`src/rtl/mem_port_arbiter_pkg.sv`:
```
// Shared definitions for the IF/MEM unified-memory arbiter:
// FSM state encodings and the read-data value returned on a watchdog abort.
package mem_port_arbiter_pkg;

    typedef enum logic [1:0] {
        ST_IDLE   = 2'd0,
        ST_WAIT_D = 2'd1,
        ST_WAIT_I = 2'd2
    } arb_state_t;

    // Bit value replicated across rdata when a transaction is aborted by the watchdog.
    localparam logic TIMEOUT_FILL = 1'b0;

endpackage

```
`src/rtl/mem_port_arbiter_timeout_ctr.sv`:
```
// Watchdog counter for one outstanding memory transaction: cleared on grant,
// counts WAIT cycles and saturates at TIMEOUT, flagging expiry.
module arb_timeout_ctr #(
    parameter int TIMEOUT = 16
) (
    input  logic clk,
    input  logic rst,
    input  logic i_clear,
    input  logic i_enable,
    output logic o_expired
);
    localparam int CNT_W = $clog2(TIMEOUT + 1);

    logic [CNT_W-1:0] r_count;

    always_ff @(posedge clk or posedge rst) begin
        if (rst) begin
            r_count <= '0;
        end else if (i_clear) begin
            r_count <= '0;
        end else if (i_enable && !o_expired) begin
            r_count <= r_count + CNT_W'(1);
        end
    end

    assign o_expired = (r_count == CNT_W'(TIMEOUT));

endmodule

```
`src/rtl/mem_port_arbiter.sv`:
```
// Arbitrates the single-port unified memory between instruction fetch and load/store,
// data first; registered acks, latched memory request, sticky watchdog error.
//
// state     | meaning
// ST_IDLE   | no transaction outstanding, may grant D (priority) or I
// ST_WAIT_D | data transaction issued, waiting for mem_ready or timeout
// ST_WAIT_I | fetch transaction issued, waiting for mem_ready or timeout
module mem_port_arbiter
    import mem_port_arbiter_pkg::*;
#(
    parameter int ADDR_W  = 32,
    parameter int DATA_W  = 32,
    parameter int TIMEOUT = 16
) (
    input  logic              clk,
    input  logic              rst,
    input  logic              if_req,
    input  logic [ADDR_W-1:0] if_addr,
    output logic [DATA_W-1:0] if_rdata,
    output logic              if_ack,
    output logic              stall_if,
    input  logic              d_req,
    input  logic              d_we,
    input  logic [ADDR_W-1:0] d_addr,
    input  logic [DATA_W-1:0] d_wdata,
    output logic [DATA_W-1:0] d_rdata,
    output logic              d_ack,
    output logic              stall_d,
    output logic              mem_en,
    output logic              mem_we,
    output logic [ADDR_W-1:0] mem_addr,
    output logic [DATA_W-1:0] mem_wdata,
    input  logic [DATA_W-1:0] mem_rdata,
    input  logic              mem_ready,
    output logic              err
);
    arb_state_t        r_state;
    arb_state_t        w_state_nxt;

    logic              r_mem_en;
    logic              r_mem_we;
    logic [ADDR_W-1:0] r_mem_addr;
    logic [DATA_W-1:0] r_mem_wdata;
    logic [DATA_W-1:0] r_if_rdata;
    logic [DATA_W-1:0] r_d_rdata;
    logic              r_if_ack;
    logic              r_d_ack;
    logic              r_err;

    logic              w_d_pending;
    logic              w_i_pending;
    logic              w_waiting;
    logic              w_expired;
    logic              w_grant_d;
    logic              w_grant_i;
    logic              w_done_d;
    logic              w_done_i;
    logic              w_abort;

    // A port whose ack is high this cycle is still holding its finished request.
    assign w_d_pending = d_req  && !r_d_ack;
    assign w_i_pending = if_req && !r_if_ack;

    always_ff @(posedge clk or posedge rst) begin
        if (rst) r_state <= ST_IDLE;
        else     r_state <= w_state_nxt;
    end

    always_comb begin
        w_state_nxt = r_state;
        case (r_state)
            ST_IDLE: begin
                if (w_d_pending)      w_state_nxt = ST_WAIT_D;
                else if (w_i_pending) w_state_nxt = ST_WAIT_I;
            end
            ST_WAIT_D, ST_WAIT_I: begin
                if (mem_ready || w_expired) w_state_nxt = ST_IDLE;
            end
            default: w_state_nxt = ST_IDLE;
        endcase
    end

    always_comb begin
        w_waiting = (r_state == ST_WAIT_D) || (r_state == ST_WAIT_I);
        w_grant_d = (r_state == ST_IDLE) && w_d_pending;
        w_grant_i = (r_state == ST_IDLE) && !w_d_pending && w_i_pending;
        w_done_d  = (r_state == ST_WAIT_D) && (mem_ready || w_expired);
        w_done_i  = (r_state == ST_WAIT_I) && (mem_ready || w_expired);
        w_abort   = w_waiting && w_expired && !mem_ready;
    end

    arb_timeout_ctr #(
        .TIMEOUT (TIMEOUT)
    ) u_timeout_ctr (
        .clk       (clk),
        .rst       (rst),
        .i_clear   (w_grant_d || w_grant_i),
        .i_enable  (w_waiting),
        .o_expired (w_expired)
    );

    always_ff @(posedge clk or posedge rst) begin
        if (rst) begin
            r_mem_en    <= 1'b0;
            r_mem_we    <= 1'b0;
            r_mem_addr  <= '0;
            r_mem_wdata <= '0;
            r_if_rdata  <= '0;
            r_d_rdata   <= '0;
            r_if_ack    <= 1'b0;
            r_d_ack     <= 1'b0;
            r_err       <= 1'b0;
        end else begin
            r_mem_en <= w_grant_d || w_grant_i;
            r_if_ack <= w_done_i;
            r_d_ack  <= w_done_d;
            if (w_grant_d) begin
                r_mem_we    <= d_we;
                r_mem_addr  <= d_addr;
                r_mem_wdata <= d_wdata;
            end else if (w_grant_i) begin
                r_mem_we    <= 1'b0;
                r_mem_addr  <= if_addr;
            end
            if (w_done_i) begin
                r_if_rdata <= w_abort ? {DATA_W{TIMEOUT_FILL}} : mem_rdata;
            end
            // Stores keep the last load value unless the watchdog aborts them.
            if (w_done_d && (w_abort || !r_mem_we)) begin
                r_d_rdata <= w_abort ? {DATA_W{TIMEOUT_FILL}} : mem_rdata;
            end
            if (w_abort) r_err <= 1'b1;
        end
    end

    assign mem_en    = r_mem_en;
    assign mem_we    = r_mem_we;
    assign mem_addr  = r_mem_addr;
    assign mem_wdata = r_mem_wdata;
    assign if_rdata  = r_if_rdata;
    assign d_rdata   = r_d_rdata;
    assign if_ack    = r_if_ack;
    assign d_ack     = r_d_ack;
    assign err       = r_err;
    assign stall_if  = if_req && !r_if_ack;
    assign stall_d   = d_req  && !r_d_ack;

endmodule

```
`config.mk`:
```
export PLATFORM = ihp-sg13g2
export DESIGN_NAME = mem_port_arbiter
export DESIGN_NICKNAME = d
export VERILOG_FILES = /design/src/rtl/mem_port_arbiter_pkg.sv /design/src/rtl/mem_port_arbiter_timeout_ctr.sv /design/src/rtl/mem_port_arbiter.sv
export SDC_FILE = /design/constraint.sdc
export NUM_CORES = 1
export LEC_CHECK = 0
export BUFFER_PORTS_ARGS = -buffer_cell sg13g2_buf_4
export CORE_MARGIN = 22
export CORE_UTILIZATION = 50
export CTS_CLUSTER_DIAMETER = 60
export DETAILED_ROUTE_END_ITERATION = 16
export PLACE_DENSITY = 0.83
export SYNTH_ARGS = -nofsm -noshare
export SYNTH_HDL_FRONTEND = slang
export SYNTH_HIERARCHICAL = 1
export SYNTH_SLANG_ARGS = --single-unit
```
`constraint.sdc`:
```
create_clock -name clk -period 3.46 [get_ports clk]
set_input_delay 0.173 -clock clk [delete_from_list [all_inputs] [get_ports clk]]
set_output_delay 0.173 -clock clk [all_outputs]
set_load 0.01 [all_outputs]
```
; ---- After elaboration in Yosys (flattened, before gate mapping)
; Index checks and enable logic that the tools add are counted.
[word_totals]
ff_bits = 140
latch_bits = 0
ramBits = 0
rom_bits = 0
out_inout_bits = 135
mem_count = 0
[op_classes]
add_sub_neg = 1
n_mul = 0
div_mod_pow = 0
magnitude_cmp = 0
eq_ne = 5
shifts = 0
muxes = 11
bitwise_logic = 0
n_reduce_logical = 26
[op_table]
columns = operator, n
row1 = 2-to-1 mux 32 bit, 3
row2 = logical AND 1 bit, 11
row3 = 2-to-1 mux 5 bit, 2
row4 = logical NOT 1 bit, 6
row5 = 2-to-1 mux 2 bit, 3
row6 = "adder 5 x 1 -> 5 bit, second input constant", 1
row7 = "equality test 5 bit, second input constant", 1
row8 = logical OR 1 bit, 4
row9 = case mux 2 bit (2 select lines), 1
row10 = nonzero test 2 bit, 2
row11 = "inequality test 3 bit, second input constant", 1
row12 = "equality test 2 x 1 -> 1 bit, second input constant", 1
row13 = "equality test 2 bit, second input constant", 1
row14 = logical NOT 2 bit, 1
row15 = 2-to-1 mux 1 bit, 2
row16 = "inequality test 2 bit, second input constant", 1
row17 = AND reduction 2 bit, 1
row18 = OR reduction 2 bit, 1

; ---- Longest topological paths before layout
; Gate-level depths: netlist of the first run.
[depth]
depth_word = 7
depth_mapped = 8
ltp_nobuf = 6

; ---- Cells and area by module
; Netlist of the first run, hierarchy kept.
[modules_own_cells]
columns = module, n_inst, cells_each, area_per_inst_um2
row1 = mem_port_arbiter, 1, 564, 10659.6
row2 = arb_timeout_ctr, 1, 27, 457.2

; ---- Worst setup path before layout of the first run
; No wires, ideal clock.
[synth_path]
path_type = reg2reg
from = register u_timeout_ctr.r_count[1]
to = register r_d_rdata[0] (netlist: d_rdata[0])
setup_ps = 121
arrival_ps = 1073
setup_slack_ps = 2266
path_stages_with_launch = 8
path_buffers = 2
path_cell_list = dfrbpq_1 > or2_1 > nor3_1 > nor2_1 > buf_4 > nor4_2 > buf_8 > o21ai_1
[synth_via]
elab_chain_cells = 5
elab_cells_between_ends = 8
[synth_rtl]
columns = item, line_no
row1 = from (decl), mem_port_arbiter_timeout_ctr.sv:14  ; logic [CNT_W-1:0] r_count;
row2 = from (signal assigned), mem_port_arbiter_timeout_ctr.sv:22  ; r_count <= r_count + CNT_W'(1);
row3 = equality test 5 bit *, mem_port_arbiter_timeout_ctr.sv:26  ; assign o_expired = (r_count == CNT_W'(TIMEOUT));
row4 = via w_expired, mem_port_arbiter.sv:53  ; logic w_expired;
row5 = logical AND 1 bit (2 in a row), mem_port_arbiter.sv:89  ; w_abort = w_waiting && w_expired && !mem_ready;
row6 = logical OR 1 bit, mem_port_arbiter.sv:129  ; if (w_done_d && (w_abort || !r_mem_we)) begin
row7 = logical AND 1 bit, mem_port_arbiter.sv:129
row8 = to (signal assigned), mem_port_arbiter.sv:130  ; r_d_rdata <= w_abort ? {DATA_W{TIMEOUT_FILL}} : mem_rdata;
row9 = to (decl), mem_port_arbiter.sv:45  ; logic [DATA_W-1:0] r_d_rdata;
; The timed path passes the listed nets; every way through them passes the cells marked *.
; A chain may end at the register's enable or synchronous reset.

; ---- Worst setup path in the final report of the first run
[layout_path]
from = register r_d_ack (netlist: d_ack)
to = register r_mem_addr[17] (netlist: mem_addr[17])
[layout_via]
elab_chain_cells = 6
elab_cells_between_ends = 8
[layout_rtl]
columns = item, line_no
row1 = from (decl), mem_port_arbiter.sv:47  ; logic r_d_ack;
row2 = from (signal assigned), mem_port_arbiter.sv:116  ; r_d_ack <= w_done_d;
row3 = logical NOT 1 bit *, mem_port_arbiter.sv:61  ; assign w_d_pending = d_req && !r_d_ack;
row4 = logical AND 1 bit *, mem_port_arbiter.sv:61
row5 = logical NOT 1 bit, mem_port_arbiter.sv:86  ; w_grant_i = (r_state == ST_IDLE) && !w_d_pending && w_i_pending;
row6 = logical AND 1 bit (2 in a row), mem_port_arbiter.sv:86
row7 = nonzero test 2 bit (no source line), n/a
row8 = to (signal assigned), mem_port_arbiter.sv:119  ; r_mem_addr <= d_addr;
row9 = to (signal assigned), mem_port_arbiter.sv:123  ; r_mem_addr <= if_addr;
row10 = to (decl), mem_port_arbiter.sv:42  ; logic [ADDR_W-1:0] r_mem_addr;
; Every way passes the cells marked *; elsewhere a longest branch is shown, timed or not.

==> results of run 1 <==
registers in the layout, summed over array words and instances, names as in the netlist, 2 cells and up:
signal	flops
u_timeout_ctr/r_count	5
if_rdata	32
r_state	2
d_rdata	32
mem_addr	32
mem_wdata	32
Yosys cell counts (all sizes together):
master / n
a21o: 1
a21oi: 3
a221oi: 32
and2: 1
buf: 43
dfrbpq: 140
inv: 137
mux2: 33
nand2: 4
nand2b: 6
nand3: 35
nand3b: 1
nand4: 1
nor2: 8
nor2b: 6
nor3: 34
nor4: 1
o21ai: 99
or2: 3
xnor2: 1
xor2: 2
worst paths after layout:
| check | end | slack [ns] | startpoint | depth (start not counted) |
|---|---|---|---|---|
| setup / recovery | mem_addr[17]$_DFFE_PP0P_ | 1.78 | d_ack$_DFF_PP0_ | 8 |
| hold / removal | mem_we$_DFFE_PP0P_ | 0.01 | d_we | 3 |
| setup reg to reg | mem_addr[17]$_DFFE_PP0P_ | 1.78 | d_ack$_DFF_PP0_ | 8 |
| hold reg to reg | d_rdata[21]$_DFFE_PP0P_ | 0.30 | d_rdata[21]$_DFFE_PP0P_ | 2 |
| max in group asynchronous | mem_wdata[15]$_DFFE_PP0P_ | 2.45 | rst | 5 |
| min in group asynchronous | u_timeout_ctr/r_count[3]$_DFFE_PP0P_ | 0.13 | rst | 2 |
worst max-delay path: stages, from the launching register on:
cell and delay [ns]:
dfrbpq_1 0.18, nand2b_1 0.11, buf_1 0.19, inv_4 0.07, nor3_2 0.26, buf_1 0.24, buf_1 0.19, buf_1 0.18
a221oi_1 0.12
layout by cell type, fill, tap and decap left out:
cell,netlist,routed
nand3_1,35,35
inv_1,135,147
nor3_1,33,33
or2_1,3,3
a21oi_1,3,3
a221oi_1,32,32
buf_1,22,70
and2_1,1,1
buf_4,6,268
nand4_1,1,1
a21o_1,1,1
nand2b_1,6,6
dlygate4sd3_1,0,94
nor4_2,1,1
xnor2_1,1,1
xor2_1,2,2
inv_4,1,1
nand2_1,4,4
o21ai_1,99,99
buf_8,11,33
inv_2,1,1
nor2b_1,6,6
buf_16,0,16
nand3b_1,1,1
nor2_2,2,2
nor2_1,6,6
dfrbpq_1,140,140
mux2_1,33,33
nor3_2,1,1
per-layer routing:
layer / GRT usage, % / up-vias / part of all wire (%)
Metal1: - / 2946 / -
Metal2: 32.1 / 3103 / 50
Metal3: 20.3 / 314 / 45
Metal4: 0.195 / 6 / 4.6
Metal5: 0 / - / 0.079
power by group through the flow:
stage	Sequential, mW	Clock, mW	Combinational, mW
final	3.54	2.01	2.33
after global routing	3.59	2.09	2.47
after CTS	3.50	1.98	2.21
after detailed placement	3.50	0	2.14
after global placement	3.49	0	2.06
after floorplan	3.57	0	0.868
layout make-up:
class | count | share of cell area, %
Sequential cell | 140 | 37.9
Timing Repair Buffer | 432 | 32.8
Multi-Input combinational cell | 271 | 16.4
Clock buffer | 49 | 8.32
Inverter | 137 | 4.17
Clock inverter | 12 | 0.361
cell families after synthesis:
group	after synthesis
mux	33
compound gates	135
xor+xnor	3
flops	140
buf+inv	180
simple gates	100
stage by stage:
step                instances  utilization [%]  cell area [um^2]  setup WS (ns)  hold WS (ns)
global placement          886             68.3             15000           1.97         0.280
detailed placement        886             68.3             15000           1.85         0.289
global route             1041             82.4             18100           1.68       0.00560
floorplan                 591                -             11100          0.773         0.272
finish                   1041             82.4             18100           1.78        0.0144
CTS                      1027             81.4             17800           1.88      0.000286
repair_timing:
item / 4_1_cts / 5_1_grt
hold buffers: 80 / 14
hold endpoints to repair: 106 / 14
endpoints found under the setup margin: 0 / 0
==> results.md, run 1 <==
- Status: complete, but fails checks
- Failing checks: max-fanout violations
- Area growth from synthesis to layout: 62.6%
- WL Metal4: 1770 um
- Power Density: 436 mW/mm^2
- Starting DRC count in detailed routing: 575
- Die extent in x: 193 um
- Post-Synthesis Cells: 591
- Max Fclk: 595 MHz
- Area of the multi-input gates: 0.00296 mm^2
- Critical Path Fanout Max: 8
- Initial Util: 50.7%
- # nets final: 1165
- Clock buffer depth: 3
- Cell taking the most area after synthesis: dfrbpq_1
- Clock buffer count from CTS: 49
- Post-Syn Area: 0.0111 mm^2
- Final Routed Wirelength: 38200 um
- Post-CTS sizing: 0
- Std cell rows: 39
- # Post-CTS Setup Buffers: 0
- Largest family of logic cells by synthesized area: compound AO/OA/AOI/OAI gates
- Worst Hold Class: input pin to flip-flop
- Power Internal: 5.77 mW
- CTS tree: built
- Period utilisation layout: 48.6%
- Max-fanout violation count: 1
- Sequential-to-total area share from yosys stat: 61.7%
- Final Slew Violations: 0
- Overall power: 7.88 mW
- # DRC: 0
- Gr ovfl total: 0
- Seq cells post-synth: 140
- RD Place Congestion: 0.634
- Unrepaired setup endpoints after global routing: no
- Flop pwr share: 45.0%
- Distinct cells, synth: 28
- Synth warn: 4
- Sw Ratio: 26.8%
- Ports: 269
- Synth top area share: 61.7%
- CTS HTree Levels: 5
- WL Metal2: 19100 um
- # port buffers: 268
- Worst-path clk slew: 0.03 ns
- DR pass1 iterations: 5
- Via count: 6369
- Part of the power in combinational logic: 29.5%
- # diodes: 0
- Worst Tran Pin Value: 0.399 ns
- WP data arrival: 1.91 ns
- Setup violations, final: 0
- Ranking of synthesized cells by area: dfrbpq_1 (62%), o21ai_1 (8.1%), inv_1 (6.6%)
- Sw Pwr: 2.11 mW
- Clk root buf: buf_8
- Antenna violations before repair: 0
- Post-Syn Nets: 725
- Core Area: 0.0219 mm^2
- Fill cell count: 701
- Fraction of synthesized cell area in xor and xnor cells: 0.392%
- N_taps: 0
- Register area: 0.00686 mm^2
- Static leakage: 458 nW
- Final Skew: 0.0201 ns
- VDD IR-drop max: 6.54 mV
- Setup TNS: 0 ns
- Crit end category: flip-flop
- Total global-route track usage: 12.8%
- Simple-gate share of the synthesized area: 8.26%
- Layout cell share with drive strength beyond 1: 31.0%
- Clock group share of total power: 25.5%
- Req. time, crit path: 3.68 ns
- Die height: 193 um
- Sink Count: 140
- Final Critical Period: 1.68 ns
- Skew-Pair Late Insertion Delay: 0.38 ns
- Multiplexer share of the synthesized area: 5.39%
- Vias in the first global route: 6275
- Largest net degree at the start of global routing: 17
- Startpoint Class: flip-flop
- Worst Path Class, Setup: flip-flop to flip-flop
- Metal3 wire len: 17300 um
- Max Cap Viol: 0
- Die area: 0.0373 mm^2
- DR WL/cell: 36.7 um
- HPWL Detailed: 24900 um
- Post-route ant nets: 0
- Fin. Hold Viols: 0
- Max-slew headroom: 84.1%
- Vias per cell: 6.12
- First-pass GRT wire length: 51800 um
- Mapped Avg Cell Area: 18.8 um^2
- Post-synthesis compound-gate area fraction: 12.6%
Power figures use the tool's default switching activity.
==> run 2, diff against run 1 <==
- CORE_UTILIZATION: 50 -> 45
- PLACE_DENSITY: 0.83 -> 0.78
- clock period: 3.46 -> 1.4 ns (I/O delays scaled with it)
==> results.md, run 2 (synthesis results as in run 1) <==
- CP peak stage delay: 0.21 ns (-0.05 ns)
- Fill cell count: 823 (+17%)
- Area growth from synthesis to layout: 69.8%
- Failing checks: max-fanout violations
- Gr ovfl total: 0 (unchanged)
- Largest net degree at the start of global routing: 17 (unchanged)
- N_taps: 0 (unchanged)
- Static leakage: 578 nW (+26%)
- # port buffers: 268 (unchanged)
- Setup violations, final: 0 (unchanged)
- Sink Count: 140 (unchanged)
- Vias per cell: 5.84 (-4.5%)
- Startpoint Class: flip-flop
- Most frequent cells in the layout: buf_4 (269), inv_1 (146), dfrbpq_1 (140), dlygate4sd3_1 (131), o21ai_1 (99)
- Max Fclk: 757 MHz (+27%)
- Crit-path slowest cell: nor3_1
- Clock buffer depth: 3 (unchanged)
- Commonest non-fill, non-tap cell in the layout: buf_4
- # Post-CTS Setup Buffers: 0 (unchanged)
- Setup TNS: 0 ns (unchanged)
- Unrepaired setup endpoints after global routing: no
- Flop pwr share: 44.6% (-0.4 points)
- Starting DRC count in detailed routing: 431 (-25%)
- Die area: 0.0405 mm^2 (+8.5%)
- Layout cell share with drive strength beyond 1: 30.7% (-0.28 points)
- Pre-CTS setup slack: 0.176 ns (-1.68 ns)
- Critical path's top delay family: buffers and inverters
- VDD IR-drop max: 18.4 mV (+180%)
- First-pass GRT wire length: 54500 um (+5.2%)
- Ports: 269 (unchanged)
- Crit end category: flip-flop
- Clock buffer count from CTS: 49 (unchanged)
- Std cell rows: 41 (+5.1%)
- # nets final: 1220 (+4.7%)
- RD Place Congestion: 0.583 (-8.1%)
- Die extent in x: 201 um (+4.2%)
- WL Metal2: 19400 um (+1.6%)
- Final Skew: 0.00671 ns (-0.0133 ns)
- CP dominant cell by count: buf_1
- Total global-route track usage: 12.5% (-0.35 points)
- Sw Pwr: 5.14 mW (+140%)
- Vias in the first global route: 6605 (+5.3%)
- CTS HTree Levels: 5 (unchanged)
- WL Metal4: 1310 um (-26%)
- CP bufs+invs: 3 (-2)
- Worst Path Class, Setup: flip-flop to flip-flop
- Post-route ant nets: 0 (unchanged)
- Flop-to-flop setup slack: 0.08 ns (-1.70 ns)
- PnR worst setup slack: 0.0797 ns (-1.70 ns)
- Part of the power in combinational logic: 30.1% (+0.6 points)
- Power Density: 1030 mW/mm^2 (+140%)
- Worst Tran Pin Value: 0.319 ns (-0.0792 ns)
- Top Layer Used: Metal5
- CP cell instances: nand2b_1, buf_2, buf_1, buf_1, nor3_1, a221oi_1
- Initial Util: 45.7% (-5.0 points)
- DR pass1 iterations: 4 (-1)
- Max Cap Viol: 0 (unchanged)
- Critical Path Fanout Max: 8 (unchanged)
- Antenna violations before repair: 0 (unchanged)
- Max-slew headroom: 87.3% (+3.2 points)
- Final Util: 77.6% (-4.8 points)
- DP Area: 0.0152 mm^2 (+1.3%)
- Final Routed Wirelength: 37700 um (-1.3%)
- Final Instance Area: 0.0189 mm^2 (+4.4%)
- Status: complete, but fails checks
- Skew-Pair Late Insertion Delay: 0.37 ns (about the same)
- Final Slew Violations: 0 (unchanged)
- CTS tree: built
- Max-fanout violation count: 1 (unchanged)
- # diodes: 0 (unchanged)
- Die height: 201 um (+4.2%)
- Sw Ratio: 26.3% (-0.43 points)
- Clk root buf: buf_8
- Fin. Hold Viols: 0 (unchanged)
- Final Critical Period: 1.32 ns (-0.362 ns)
- # DRC: 0 (unchanged)
- DR WL/cell: 34.4 um (-6.2%)
- Worst-path clk slew: 0.02 ns (about the same)
- Worst Hold Class: input pin to flip-flop
- Via count: 6404 (+0.55%)
- Core Area: 0.0243 mm^2 (+11%)
- WP data arrival: 1.55 ns (-0.36 ns)
- Metal3 wire len: 16900 um (-1.8%)
- Power Internal: 14.4 mW (+150%)
- Overall power: 19.5 mW (+150%)
- Clock group share of total power: 25.3% (-0.2 points)
- Period utilisation layout: 94.3% (+46 points)
- HPWL Detailed: 23900 um (-4.2%)
- Req. time, crit path: 1.63 ns (-2.05 ns)
-- run 2: cell types whose count changed in the layout (fill, tap and decap cells not counted), moves of 2 or more --
cell | before | now
dlygate4sd3_1 | 94 | 131
buf_8 | 33 | 35
buf_2 | 0 | 10
buf_1 | 70 | 75
-- run 2: worst paths after layout --
| check | startpoint | to | cells after the start |
|---|---|---|---|
| worst max register to register | d_ack$_DFF_PP0_ | mem_addr[14]$_DFFE_PP0P_ | 6 |
| worst min-delay path | if_req | r_state[1]$_DFFE_PP0P_ | 5 |
| min in group asynchronous | rst | err$_DFFE_PP0P_ | 3 |
| max in group asynchronous | rst | mem_addr[2]$_DFFE_PP0P_ | 5 |
| worst min register to register | if_rdata[6]$_DFFE_PP0P_ | if_rdata[6]$_DFFE_PP0P_ | 2 |
| worst max-delay path | d_ack$_DFF_PP0_ | mem_addr[14]$_DFFE_PP0P_ | 6 |
-- run 2: layout make-up --
| class | count | area, um^2 | area share, % |
|---|---|---|---|
| Multi-Input combinational cell | 271 | 2960 | 15.7 |
| Timing Repair Buffer | 487 | 6730 | 35.6 |
| Inverter | 137 | 758 | 4.02 |
| Clock buffer | 49 | 1500 | 7.97 |
| Sequential cell | 140 | 6860 | 36.3 |
| Clock inverter | 12 | 65.3 | 0.346 |
-- run 2: per-stage QoR --
step                      cells  hold slack [ns]
after floorplan             591            0.169
after global placement      904            0.238
after detailed placement    904            0.241
after CTS                  1096           0.0281
after global routing       1096           0.0442
final                      1096           0.0327
-- run 2: worst reg2reg max path, stage by stage (launching register included) --
cell and delay [ns]:
dfrbpq_1 0.17, nand2b_1 0.19, buf_2 0.18, buf_1 0.15, buf_1 0.19, nor3_1 0.21, a221oi_1 0.09
-- run 2: per-layer routing --
layer	vias up	GRT usage (%)
Metal5	-	0
Metal4	2	0.291
Metal3	220	19.2
Metal2	3106	31.8
Metal1	3076	-
-- run 2: repair_timing --
item,CTS,global route
hold endpoints to repair,131,0
hold buffers,131,0
endpoints found under the setup margin,0,4
resized for setup,0,1
-- run 2: power by group through the flow --
| stage | Sequential, mW | Combinational, mW | Clock (mW) |
|---|---|---|---|
| after floorplan | 8.79 | 2.14 | 0 |
| after global placement | 8.57 | 5.27 | 0 |
| after detailed placement | 8.60 | 5.35 | 0 |
| after CTS | 8.61 | 5.67 | 4.91 |
| after global routing | 8.83 | 6.27 | 5.18 |
| final | 8.71 | 5.87 | 4.95 |
==> run 3, diff against run 2 <==
- PLACE_DENSITY: 0.78 -> 0.76
==> results.md, run 3 (synthesis results as in run 1) <==
- Clock buffer depth: 3 (unchanged)
- Post-route ant nets: 0 (unchanged)
- Via count: 6466 (+0.97%)
- Die area: 0.0405 mm^2 (unchanged)
- Starting DRC count in detailed routing: 484 (+12%)
- Skew-Pair Late Insertion Delay: 0.37 ns (about the same)
- Status: complete, but fails checks
- Final Routed Wirelength: 36100 um (-4.2%)
- Die extent in x: 201 um (unchanged)
- Setup violations, final: 0 (unchanged)
- Crit end category: flip-flop
- Initial Util: 45.7% (unchanged)
- Fin. Hold Viols: 0 (unchanged)
- Vias per cell: 5.85 (about the same)
- Area growth from synthesis to layout: 71.2%
- Clock buffer count from CTS: 49 (unchanged)
- Max Cap Viol: 0 (unchanged)
- Std cell rows: 41 (unchanged)
- Worst Path Class, Setup: flip-flop to flip-flop
- Startpoint Class: flip-flop
- Commonest non-fill, non-tap cell in the layout: buf_4
- Worst Tran Pin Value: 0.312 ns (-0.00726 ns)
- Worst-path clk slew: 0.03 ns (about the same)
- Critical Path Fanout Max: 8 (unchanged)
- Hold Path Stages: 5 (unchanged)
- Worst Hold Class: input pin to flip-flop
- Core Area: 0.0243 mm^2 (unchanged)
- PnR worst setup slack: 0.0655 ns (-0.0142 ns)
- Total global-route track usage: 11.9% (-0.60 points)
- GRT Metal3 Usage: 16.7% (-2.5 points)
- Failing checks: max-fanout violations
- # DRC: 0 (unchanged)
- Largest net degree at the start of global routing: 17 (unchanged)
- R2R depth: 6 (unchanged)
- DR WL/cell: 32.7 um (-5.0%)
- Overall power: 19.6 mW (about the same)
- HPWL Detailed: 24900 um (+4.2%)
- Metal2 Usage GRT: 31.9% (+0.089 points)
- Final Slew Violations: 0 (unchanged)
- Fill cell count: 838 (+1.8%)
- Max Fclk: 749 MHz (-1.1%)
- Area of the multi-input gates: 0.00297 mm^2 (+0.37%)
- Ports: 269 (unchanged)
- Power Density: 1030 mW/mm^2 (-0.73%)
- Layout cell share with drive strength beyond 1: 31.7% (+0.99 points)
- CTS tree: built
- Max-fanout violation count: 1 (unchanged)
- Clk root buf: buf_8
- GRT Max-Usage Layer: Metal2
- RD Place Congestion: 0.596 (+2.2%)
- Vias in the first global route: 6638 (+0.50%)
- First-pass GRT wire length: 52800 um (-3.2%)
- # nets final: 1230 (+0.82%)
- Register area: 0.00686 mm^2 (about the same)
- Sink Count: 140 (unchanged)
- Max-slew headroom: 87.6% (+0.29 points)
- Req. time, crit path: 1.65 ns (+0.02 ns)
- # diodes: 0 (unchanged)
- GR Util Metal4: 0.682% (+0.39 points)
- Static leakage: 566 nW (-1.9%)
- Pre-CTS setup slack: 0.0900 ns (-0.0862 ns)
- # port buffers: 268 (unchanged)
- Final Skew: 0.0100 ns (+0.00332 ns)
- Hold Slack: 0.0366 ns (+0.00396 ns)
- WP data arrival: 1.58 ns (+0.03 ns)
- DR pass1 iterations: 4 (unchanged)
- Final Critical Period: 1.33 ns (+0.0142 ns)
- Gr ovfl total: 0 (unchanged)
- Antenna violations before repair: 0 (unchanged)
- N_taps: 0 (unchanged)
- VDD IR-drop max: 30.2 mV (+64%)
- Die height: 201 um (unchanged)
- Period utilisation layout: 95.3% (+1.0 points)
- CTS HTree Levels: 5 (unchanged)
- Most frequent cells in the layout: buf_4 (274), inv_1 (146), dfrbpq_1 (139), dlygate4sd3_1 (132), o21ai_1 (99)
[run 3: cell types whose count changed in the layout (fill, tap and decap cells not counted), sizes merged]
cell	before	now
buf	405	414
dlygate4sd3	131	132
[run 3: metal layers]
layer | part of all wire, % | vias to the layer above | wire length [um]
Metal4 | 4.9 | 0 | 1760
Metal2 | 55 | 3104 | 19700
Metal5 | 0 | - | 0
Metal1 | - | 3085 | -
Metal3 | 41 | 277 | 14700
[run 3: path summary, 6_finish.rpt]
path	startpoint	to	slack, ns
hold / removal	if_req	r_state[1]$_DFFE_PP0P_	0.04
setup / recovery	d_ack$_DFF_PP0_	mem_addr[7]$_DFFE_PP0P_	0.07
max in group asynchronous	rst	mem_addr[0]$_DFFE_PP0P_	0.47
setup reg to reg	d_ack$_DFF_PP0_	mem_addr[7]$_DFFE_PP0P_	0.07
min in group asynchronous	rst	u_timeout_ctr/r_count[0]$_DFFE_PP0P_	0.39
hold reg to reg	d_rdata[12]$_DFFE_PP0P_	d_rdata[12]$_DFFE_PP0P_	0.30
[run 3: repair_timing]
action                                  CTS  global route
endpoints found under the setup margin    0             9
hold endpoints to repair                134             2
resized for setup                         0            11
setup buffers                             0             3
hold buffers                            131             2
[run 3: area by class of cell]
| type | instances | share of cell area [%] |
|---|---|---|
| clock buffer | 49 | 7.90 |
| clock inverter | 12 | 0.343 |
| inverter | 137 | 3.99 |
| multi-input combinational | 271 | 15.6 |
| sequential | 140 | 36.1 |
| timing repair buffer | 497 | 36.1 |
[run 3: worst max-delay path: stages (launching register included)]
cell and delay (ns):
dfrbpq_1 0.18, nand2b_2 0.16, inv_4 0.06, o21ai_1 0.11
buf_4 0.13, a221oi_1 0.17, dlygate4sd3_1 0.41
[run 3: per-stage QoR]
| stage | cells | utilization (%) | cell area, um^2 | TNS [ns] |
|---|---|---|---|---|
| 2_1_floorplan | 591 | - | 11100 | 0 |
| 3_3_place_gp | 908 | 62.6 | 15200 | 0 |
| 3_5_place_dp | 910 | 62.7 | 15300 | 0 |
| 4_1_cts | 1102 | 77.9 | 19000 | 0 |
| 5_1_grt | 1106 | 78.2 | 19000 | -0.00746 |
| 6_report | 1106 | 78.2 | 19000 | 0 |
[run 3: power by group]
group,total [mW],switching [mW],internal (mW)
registers,8.68,0.770,7.91
logic,5.98,2.74,3.24
clock network,4.88,1.47,3.41
